[src/rtl/pipelined_adder.sv]
// pipelined_adder
//    Pipelined add/subtract unit. A WIDTH-bit operation is split into STAGES
//    ripple chunks of CHUNK = WIDTH/STAGES bits; each chunk is registered and
//    its carry feeds the next stage. A global advance enable implements the
//    valid/ready handshake and stall.
//
// Ports
//    i_clk    clock, rising edge
//    i_rst    asynchronous active-high reset
//    i_valid  input operands valid
//    o_ready  unit accepts an operation this cycle
//    i_a/i_b  operands (WIDTH bits)
//    i_sub    0 = A+B, 1 = A-B
//    o_valid  result valid
//    i_ready  downstream accepts the result
//    o_sum    result modulo 2^WIDTH
//    o_co     carry out of MSB (subtract: 1 = no borrow)
//    o_ovf    signed two's-complement overflow
//    o_zero   o_sum == 0
module pipelined_adder #(
   parameter int WIDTH  = 32,
   parameter int STAGES = 4
) (
   input  logic             i_clk,
   input  logic             i_rst,
   input  logic             i_valid,
   output logic             o_ready,
   input  logic [WIDTH-1:0] i_a,
   input  logic [WIDTH-1:0] i_b,
   input  logic             i_sub,
   output logic             o_valid,
   input  logic             i_ready,
   output logic [WIDTH-1:0] o_sum,
   output logic             o_co,
   output logic             o_ovf,
   output logic             o_zero
);

   localparam int CHUNK = WIDTH / STAGES;

   if (WIDTH < 2 || STAGES < 1 || (WIDTH % STAGES) != 0) begin : g_param_check
      $error("pipelined_adder: WIDTH must be >= 2 and divisible by STAGES");
   end

   logic             valid_q [STAGES];
   logic             valid_d [STAGES];
   logic [WIDTH-1:0] a_q     [STAGES];
   logic [WIDTH-1:0] a_d     [STAGES];
   logic [WIDTH-1:0] b_q     [STAGES];
   logic [WIDTH-1:0] b_d     [STAGES];
   logic [WIDTH-1:0] sum_q   [STAGES];
   logic [WIDTH-1:0] sum_d   [STAGES];
   logic             carry_q [STAGES];
   logic             carry_d [STAGES];
   logic             ovf_q, ovf_d;
   logic             zero_q, zero_d;

   // Per-stage inputs: stage 0 sees the ports, stage k sees stage k-1's registers.
   logic             v_in    [STAGES];
   logic [WIDTH-1:0] a_in    [STAGES];
   logic [WIDTH-1:0] b_in    [STAGES];
   logic [WIDTH-1:0] s_in    [STAGES];
   logic             c_in    [STAGES];

   logic             adv;
   logic             stage_c;
   logic             c_msb;
   logic [WIDTH-1:0] stage_s;

   assign adv     = !o_valid || i_ready;
   assign o_ready = adv;

   assign o_valid = valid_q[STAGES-1];
   assign o_sum   = sum_q[STAGES-1];
   assign o_co    = carry_q[STAGES-1];
   assign o_ovf   = ovf_q;
   assign o_zero  = zero_q;

   // Subtract is A + ~B + 1: B is conditioned once at entry and carried along
   // already inverted, so later stages never need to know the operation.
   always_comb begin
      v_in[0] = i_valid;
      a_in[0] = i_a;
      b_in[0] = i_sub ? ~i_b : i_b;
      s_in[0] = '0;
      c_in[0] = i_sub;
      for (int k = 1; k < STAGES; k++) begin
         v_in[k] = valid_q[k-1];
         a_in[k] = a_q[k-1];
         b_in[k] = b_q[k-1];
         s_in[k] = sum_q[k-1];
         c_in[k] = carry_q[k-1];
      end
   end

   always_comb begin
      stage_c = 1'b0;
      stage_s = '0;
      c_msb   = 1'b0;
      for (int k = 0; k < STAGES; k++) begin
         valid_d[k] = valid_q[k];
         a_d[k]     = a_q[k];
         b_d[k]     = b_q[k];
         sum_d[k]   = sum_q[k];
         carry_d[k] = carry_q[k];
         stage_c    = c_in[k];
         stage_s    = s_in[k];
         for (int j = 0; j < CHUNK; j++) begin
            // The carry into the MSB is needed for the overflow flag.
            if (k * CHUNK + j == WIDTH - 1) begin
               c_msb = stage_c;
            end
            stage_s[k*CHUNK+j] = a_in[k][k*CHUNK+j] ^ b_in[k][k*CHUNK+j] ^ stage_c;
            stage_c = (a_in[k][k*CHUNK+j] & b_in[k][k*CHUNK+j]) |
                      (stage_c & (a_in[k][k*CHUNK+j] ^ b_in[k][k*CHUNK+j]));
         end
         if (adv) begin
            valid_d[k] = v_in[k];
            a_d[k]     = a_in[k];
            b_d[k]     = b_in[k];
            sum_d[k]   = stage_s;
            carry_d[k] = stage_c;
         end
      end
      ovf_d  = adv ? (c_msb ^ carry_d[STAGES-1]) : ovf_q;
      zero_d = adv ? ~|sum_d[STAGES-1] : zero_q;
   end

   always_ff @(posedge i_clk or posedge i_rst) begin
      if (i_rst) begin
         for (int k = 0; k < STAGES; k++) begin
            valid_q[k] <= 1'b0;
            a_q[k]     <= '0;
            b_q[k]     <= '0;
            sum_q[k]   <= '0;
            carry_q[k] <= 1'b0;
         end
         ovf_q  <= 1'b0;
         zero_q <= 1'b0;
      end else begin
         for (int k = 0; k < STAGES; k++) begin
            valid_q[k] <= valid_d[k];
            a_q[k]     <= a_d[k];
            b_q[k]     <= b_d[k];
            sum_q[k]   <= sum_d[k];
            carry_q[k] <= carry_d[k];
         end
         ovf_q  <= ovf_d;
         zero_q <= zero_d;
      end
   end

endmodule

[config.mk]
export PLATFORM = ihp-sg13g2
export DESIGN_NAME = pipelined_adder
export DESIGN_NICKNAME = d
export VERILOG_FILES = /design/src/rtl/pipelined_adder.sv
export SDC_FILE = /design/constraint.sdc
export NUM_CORES = 1
export LEC_CHECK = 0
export BUFFER_PORTS_ARGS = -buffer_cell sg13g2_buf_2
export CAP_MARGIN = 20
export CORE_MARGIN = 20
export CORE_UTILIZATION = 55
export CTS_BUF_LIST = sg13g2_buf_4 sg13g2_buf_8 sg13g2_buf_16
export CTS_CLUSTER_DIAMETER = 100
export DETAILED_ROUTE_END_ITERATION = 10
export GPL_TIMING_DRIVEN = 0
export PLACE_DENSITY = 0.78
export SETUP_SLACK_MARGIN = 0.5
export SLEW_MARGIN = 15
export SYNTH_ARGS = -nofsm -noshare
export SYNTH_HDL_FRONTEND = slang
export SYNTH_SLANG_ARGS = --single-unit
[constraint.sdc]
create_clock -name i_clk -period 9.1 [get_ports i_clk]
set_input_delay 1.82 -clock i_clk [delete_from_list [all_inputs] [get_ports i_clk]]
set_output_delay 1.82 -clock i_clk [all_outputs]
set_load 0.01 [all_outputs]
==> results by group, run 1 <==
Logic synthesis
  • Compound-Gate Fraction of Synth Area: roughly 8.6%
  • Post-synthesis mux area share: between 10% and 20%
  • Post-synthesis xor/xnor area fraction: under 10%
  • Mapped Nets: a little under 900
  • Top-area cell type share of the netlist area: around 56%
  • Yosys warns: 1
  • Cell variety after synth: 33
  • Mapped Cells: 798
  • Cell area after synthesis: 0.0162 mm2
  • Simple-gate area share of the yosys netlist: 9.86%
  • Syn_area_per_cell: just over 20 um2
  • Most area-consuming cells after synthesis: dfrbpq_1 56%, mux2_1 14%, xnor2_1 5.9%
  • Dominant cell type by area after synthesis: dfrbpq_1
  • Seq/Total Area, Yosys: between 50% and 60%
  • Largest family of logic cells by synthesized area: multiplexers
  • Synth Flop Type: dfrbpq_1
  • Most common library cells after synthesis: 186 x dfrbpq_1, 121 x mux2_1, 74 x nand2_1
  • Number of synthesized register bits: between 150 and 200
  • Most common cell in the netlist: dfrbpq_1

Global routing
  • Vias in the first global route: between 6000 and 7000
  • Total Routing Usage GR: a little under a tenth
  • Global-route wire length before repair: 46.1 mm
  • Largest net degree at the start of global routing: 17
  • Antenna violations before repair: 0
  • Grt total ovfl: 0

STA
  • Count of final max-slew check failures: 0
  • Fin crit share: 57.1%
  • Worst Skew: around 0.0037 ns
  • Final Setup Violations: 0
  • Min Hold Slack: between 0.2 and 0.3 ns
  • Max-fanout violation count: 1
  • Final TNS setup: 0 ns
  • Max Clk Rate: around 190 MHz
  • RSZ-0062 raised after global routing: false
  • Max_slew headroom: about 86%
  • Clock period minus worst slack: between 5 and 6 ns
  • Final Hold Vio Count: 0
  • Slew @ Worst Pin: between 0.3 and 0.4 ns

Detailed routing
  • Drt first-iter violations: about 240
  • Vias per cell: between 6 and 7
  • Metal2 Routed Length: between 15 and 20 mm
  • Vias post-DR: around 6400
  • WL Metal3: 13.2 mm
  • Routed WL: around 30 mm
  • Routed wl Metal4: approximately 850 um
  • Drt wl/cell: just under 30 um
  • First-pass iteration count of the detailed router: 4
  • Routed Antenna Nets: 0
  • # DRC: 0

Clocking
  • Root buf cell: buf_8
  • Hold-fix buffer count after cts: 0
  • Clk buf depth: 3
  • CTS tree: built
  • Clock sink count: between 150 and 200
  • Clock Latency Late Sink: 0.37 ns
  • H-tree Lvls: 5
  • TritonCTS Buffers: a little under 50
  • Post-CTS resize count: 0
  • Post-CTS Setup Inserts: 0
  • Clock transition at path regs: 0.03 ns

Critical path
  • Worst EP required: around 7.3 ns
  • Most frequent CP cell: buf_1
  • Worst reg2reg path endpoint: c_in[1]
  • Worst EP arrival: 3.37 ns
  • R2R depth: 9
  • CP Max Fanout: 8
  • Startpoint types: input pin
  • CP Class: input pin to primary output
  • Slowest-stage cell, CP: buf_1
  • R2R Path Start: o_valid
  • Register-to-register setup slack: 7.28 ns
  • Critical Path Sink Type: primary output
  • Crit-path max cell delay: 0.30 ns
  • Critical-path cell list: buf_2 > nor2b_1 > buf_1 > inv_1 > buf_1 > buf_1 > buf_1 > buf_1 > buf_1 > buf_2

Power and ir drop
  • Clk pwr share: 23.0%
  • Power per cell area: ~180 mW/mm2
  • Leakage power: roughly 740 nW
  • Sw Share: approximately 24%
  • Psw: a little over 0.0008 W
  • Max VDD drop: ~2.2 mV
  • Sequential power share: between 50% and 60%
  • Comb pwr share: approximately a quarter
  • Cell internal pwr: 0.00255 W

Run
  • Max Cap Viol: 0

Finish
  • Layout fillers: ~1300
  • Sequential cell area: just over 0.009 mm2
  • Area growth from synthesis to layout: 17.7%
  • Post-route cell area: 0.0191 mm2
  • Inserted Diodes: 0
  • Multi-input logic area: approximately 0.0065 mm2
  • Finished Layout Cells: approximately 1000
  • Layout Nets: about 1100
  • Share of post-route cells with drive strength above 1: 15.7%

Die
  • Top Ports: roughly 110
  • Die area: approximately 0.045 mm2
  • Tapcells: 0
  • Die Span X: roughly 210 um
  • Cell row count: 44
  • Core footprint: 0.0285 mm2
  • Initial Util: between 50% and 60%
  • Die Ht: approximately 210 um

Hold path
  • Hold path depth: 2
  • Hold Crit Endpoint: s_in[43]
  • Beginning of the worst hold path: s_in[43]
  • HP Class: flop to flop

Placed design
  • Placed instance count: roughly 960
  • I/O Buffers: 95
  • HPWL after detailed placement: ~23 mm
  • RD Place Congestion: 0.517
  • Placed inst area: 0.0176 mm2

Status
  • Outcome: complete, but fails checks
  • Failing checks: max-fanout violations
==> area by class of cell <==
cell class,instances,area share (%)
plain buffers,58,2.72
clock buffers,49,7.87
clock inverters,6,0.171
inverters,15,0.427
multi-input cells,539,34.1
flip-flops and latches,186,47.7
repair buffers,161,7.02
==> per-layer routing <==
metal,vias up,track usage (%),part of all wire (%)
Metal2,2949,23.0,53
Metal1,3331,-,-
Metal4,2,0,2.8
Metal3,126,14.2,44
Metal5,-,0,0.12
==> critical path: cells and delay by family <==
family,cells,cell delay [ns]
AND/OR/NAND/NOR,1,0.03
buffers and inverters,9,1.53
==> layout by cell type, fill, tap and decap left out, types with 3 or more instances in the layout <==
cell      count
buf_1       117
buf_16       17
and2_1        7
inv_1        21
nand2_1      74
nor2b_1       3
or2_1        16
o21ai_1      65
a221oi_1     11
dfrbpq_1    186
xor2_1       25
xnor2_1      66
a21o_1       16
buf_8        36
a22oi_1      10
nand2b_1      9
a21oi_1      32
or3_1         3
nand3_1      10
nor4_1        9
nor2_1       41
mux2_1      121
buf_2        97
nor3_1        9
a21oi_2       3
==> stage by stage <==
| step | worst slack (ns) | util [%] | total power, W |
|---|---|---|---|
| after floorplan | 3.92 | - | 0.00234 |
| after global placement | 2.76 | 60.0 | 0.00256 |
| after detailed placement | 3.93 | 61.6 | 0.00260 |
| after CTS | 3.92 | 67.0 | 0.00338 |
| after global routing | 3.80 | 67.0 | 0.00352 |
| final | 3.91 | 67.0 | 0.00337 |
==> worst max path at each step <==
| stage | startpoint | to | slack (ns) | cells after the start |
|---|---|---|---|---|
| final | i_ready | o_ready | 3.91 | 10 |
| after global routing | i_ready | o_ready | 3.80 | 10 |
| after CTS | i_ready | o_ready | 3.92 | 10 |
| after detailed placement | i_ready | o_ready | 3.93 | 10 |
| after global placement | i_rst | s_in[1] | 2.76 | 2 |
| after floorplan | i_rst | a_in[24] | 3.92 | 1 |
==> power groups by stage <==
stage / combinational, W / clock (W) / sequential [W]
floorplan: 0.000604 / 0 / 0.00173
global placement: 0.000802 / 0 / 0.00176
detailed placement: 0.000846 / 0 / 0.00175
CTS: 0.000855 / 0.000779 / 0.00175
global route: 0.000936 / 0.000813 / 0.00177
finish: 0.000850 / 0.000775 / 0.00174
==> state kept, by name, indices dropped and copies added, names as in the netlist, 3 cells and up <==
signal	flops
a_in	48
b_in	48
c_in	3
o_sum	32
s_in	48
v_in	3
==> cells by family (layout without fill, tap and decap cells) <==
logic type      count (synthesis)  in the layout
buf+inv                        73            289
compound gates                137            137
xor+xnor                       91             91
flops                         186            186
simple gates                  190            190
mux                           121            121
No activity file was read; power rests on OpenSTA's default activity.
==> inputs of run 2 (changes only) <==
- CORE_UTILIZATION: 55 -> 53
- PLACE_DENSITY: 0.78 -> 0.79
- clock period: 9.1 -> 4.51 ns (I/O delays scaled with it)
==> run 2 against run 1 <==
Against the previous run: the run still ends with max-fanout violations unresolved; combinational power up 100%; count of clock-buffer cells in the layout unchanged; non-clock buffer count unchanged; critical path type unchanged; largest power group unchanged; highest routed layer is now Metal4.
==> results by group, run 2 (synthesis results as in run 1) <==
STA
  • Worst Skew: 0.00561 ns (was 0.00369 ns)
  • Final TNS setup: 0 ns (unchanged)
  • Final Hold Vio Count: 0 (unchanged)
  • Slew @ Worst Pin: 0.345 ns (was 0.351 ns)
  • Final Setup Violations: 0 (unchanged)
  • RSZ-0062 raised after global routing: false (unchanged)
  • Fin crit share: between 70% and 80%
  • Max Clk Rate: roughly 300 MHz
  • Max-fanout violation count: 1 (unchanged)
  • Max_slew headroom: 86.2% (was 86.0%)
  • Fin worst setup slack: 1.16 ns (was 3.91 ns)
  • Count of final max-slew check failures: 0 (unchanged)
  • Min Hold Slack: 0.280 ns (was 0.282 ns)
  • Clock period minus worst slack: between 3 and 4 ns

Finish
  • Inserted Diodes: 0 (unchanged)
  • Post-route cell area: 0.0191 mm2 (about the same)
  • Layout Nets: 1079 (unchanged)
  • Final core utilization: 64.3% (was 67.0%)
  • Leading cell type in the layout, fill and taps excluded: dfrbpq_1 (unchanged)
  • Share of post-route cells with drive strength above 1: 15.8% (was 15.7%)
  • Most frequent cells in the layout: 186 x dfrbpq_1, 121 x mux2_1, 117 x buf_1, 97 x buf_2, 74 x nand2_1 (unchanged)
  • Area growth from synthesis to layout: 17.7% (about the same)
  • Layout fillers: 1391 (was 1291)

Placed design
  • HPWL after detailed placement: 23.1 mm (was 23.0 mm)
  • I/O Buffers: 95 (unchanged)
  • RD Place Congestion: 0.516 (was 0.517)
  • Pre-CTS setup slack: 1.18 ns (was 3.93 ns)
  • Placed inst area: 0.0176 mm2 (about the same)

Critical path
  • Startpoint types: input pin (unchanged)
  • Critical Path Sink Type: primary output (unchanged)
  • CP Class: input pin to primary output (unchanged)
  • Critical-path cell list: buf_2 > nor2b_1 > buf_1 > inv_1 > buf_1 > buf_1 > buf_1 > buf_1 > buf_1 > buf_2 (unchanged)
  • Most frequent CP cell: buf_1 (unchanged)
  • CP Max Fanout: 8 (unchanged)
  • Slowest-stage cell, CP: buf_1 (unchanged)
  • Worst EP required: 3.61 ns (was 7.28 ns)
  • Crit-path max cell delay: 0.32 ns (was 0.30 ns)
  • Worst EP arrival: 2.45 ns (was 3.37 ns)

Global routing
  • GR Util Metal2: 21.7% (was 23.0%)
  • Vias in the first global route: 6724 (was 6587)
  • Grt total ovfl: 0 (unchanged)
  • Largest net degree at the start of global routing: 17 (unchanged)
  • Global-route wire length before repair: 46.5 mm (was 46.1 mm)
  • GR Util Metal3: 14.3% (was 14.2%)
  • Total Routing Usage GR: 8.83% (was 9.07%)
  • Metal4 Use GR: 0.106% (was 0%)
  • Antenna violations before repair: 0 (unchanged)
  • Peak-usage layer in the global routing report: Metal2 (unchanged)

Detailed routing
  • Drt wl/cell: 29.8 um (was 29.7 um)
  • First-pass iteration count of the detailed router: 4 (unchanged)
  • Routed Antenna Nets: 0 (unchanged)
  • Vias per cell: 6.16 (was 6.32)
  • Routed WL: 30.3 mm (was 30.1 mm)
  • Drt first-iter violations: 316 (was 241)
  • Vias post-DR: 6244 (was 6408)
  • # DRC: 0 (unchanged)

Die
  • Core footprint: 0.0297 mm2 (was 0.0285 mm2)
  • Top Ports: 106 (unchanged)
  • Initial Util: 54.6% (was 56.9%)
  • Tapcells: 0 (unchanged)
  • Cell row count: 45 (was 44)
  • Die Span X: 215 um (was 212 um)
  • Die Ht: 215 um (was 212 um)
  • Die area: 0.0462 mm2 (was 0.0448 mm2)

Hold path
  • HP Class: flop to flop (unchanged)

Power and ir drop
  • Sequential power share: 51.7% (was 51.8%)
  • Leakage power: 813 nW (was 736 nW)
  • Comb pwr share: 25.3% (was 25.2%)
  • Cell internal pwr: 0.00515 W (was 0.00255 W)
  • Max VDD drop: 3.33 mV (was 2.23 mV)
  • Sw Share: 24.4% (was 24.2%)
  • Clk pwr share: 23.0% (about the same)
  • Power per cell area: 357 mW/mm2 (was 176 mW/mm2)
  • Psw: 0.00166 W (was 0.000815 W)

Clocking
  • Clock sink count: 186 (unchanged)
  • TritonCTS Buffers: 49 (unchanged)
  • Clock transition at path regs: 0.03 ns (about the same)
  • Post-CTS resize count: 0 (unchanged)
  • Clk buf depth: 3 (unchanged)
  • CTS tree: built (unchanged)
  • Hold-fix buffer count after cts: 0 (unchanged)
  • H-tree Lvls: 5 (unchanged)
  • Root buf cell: buf_8 (unchanged)
  • Clock Latency Late Sink: 0.37 ns (about the same)
  • Post-CTS Setup Inserts: 0 (unchanged)

Run
  • Max Cap Viol: 0 (unchanged)

Status
  • Outcome: complete, but fails checks (unchanged)
  • Failing checks: max-fanout violations (unchanged)
-- run 2: layout make-up --
class / count / area [um2] / area share, %
buffer: 58 / 519 / 2.72
sequential: 186 / 9110 / 47.7
clock inverter: 6 / 32.7 / 0.171
timing repair buffer: 161 / 1340 / 7.02
clock buffer: 49 / 1500 / 7.87
multi-input combinational: 539 / 6510 / 34.1
inverter: 15 / 83.5 / 0.437
-- run 2: power by group through the flow --
stage               clock [W]  combinational, W  sequential (W)
global placement            0           0.00162         0.00353
finish                0.00157           0.00172         0.00352
floorplan                   0           0.00122         0.00348
detailed placement          0           0.00171         0.00354
global route          0.00164           0.00189         0.00358
CTS                   0.00157           0.00173         0.00353
-- run 2: final timing paths --
kind	from	to	slack (ns)	cells after the start
worst max-delay path	i_ready	o_ready	1.16	10
worst max register to register	o_valid	b_in[92]	2.64	9
max in group asynchronous	i_rst	b_in[31]	2.82	6
worst min-delay path	b_in[81]	b_in[81]	0.28	2
worst min register to register	b_in[81]	b_in[81]	0.28	2
min in group asynchronous	i_rst	b_in[94]	1.08	4
-- run 2: worst max-delay path, delay by kind of cell --
family / cells / cell delay [ns]
buf+inv: 9 / 1.51
simple gates: 1 / 0.03
-- run 2: layer usage --
metal	up-vias	wire, um
Metal2	2858	16300
Metal4	0	539
Metal5	-	0
Metal1	3316	-
Metal3	70	13400
-- run 2: per-stage QoR --
stage,instances,total power (W)
after floorplan,798,0.00470
after global placement,893,0.00515
after detailed placement,959,0.00525
after CTS,1014,0.00683
after global routing,1014,0.00712
final,1014,0.00681
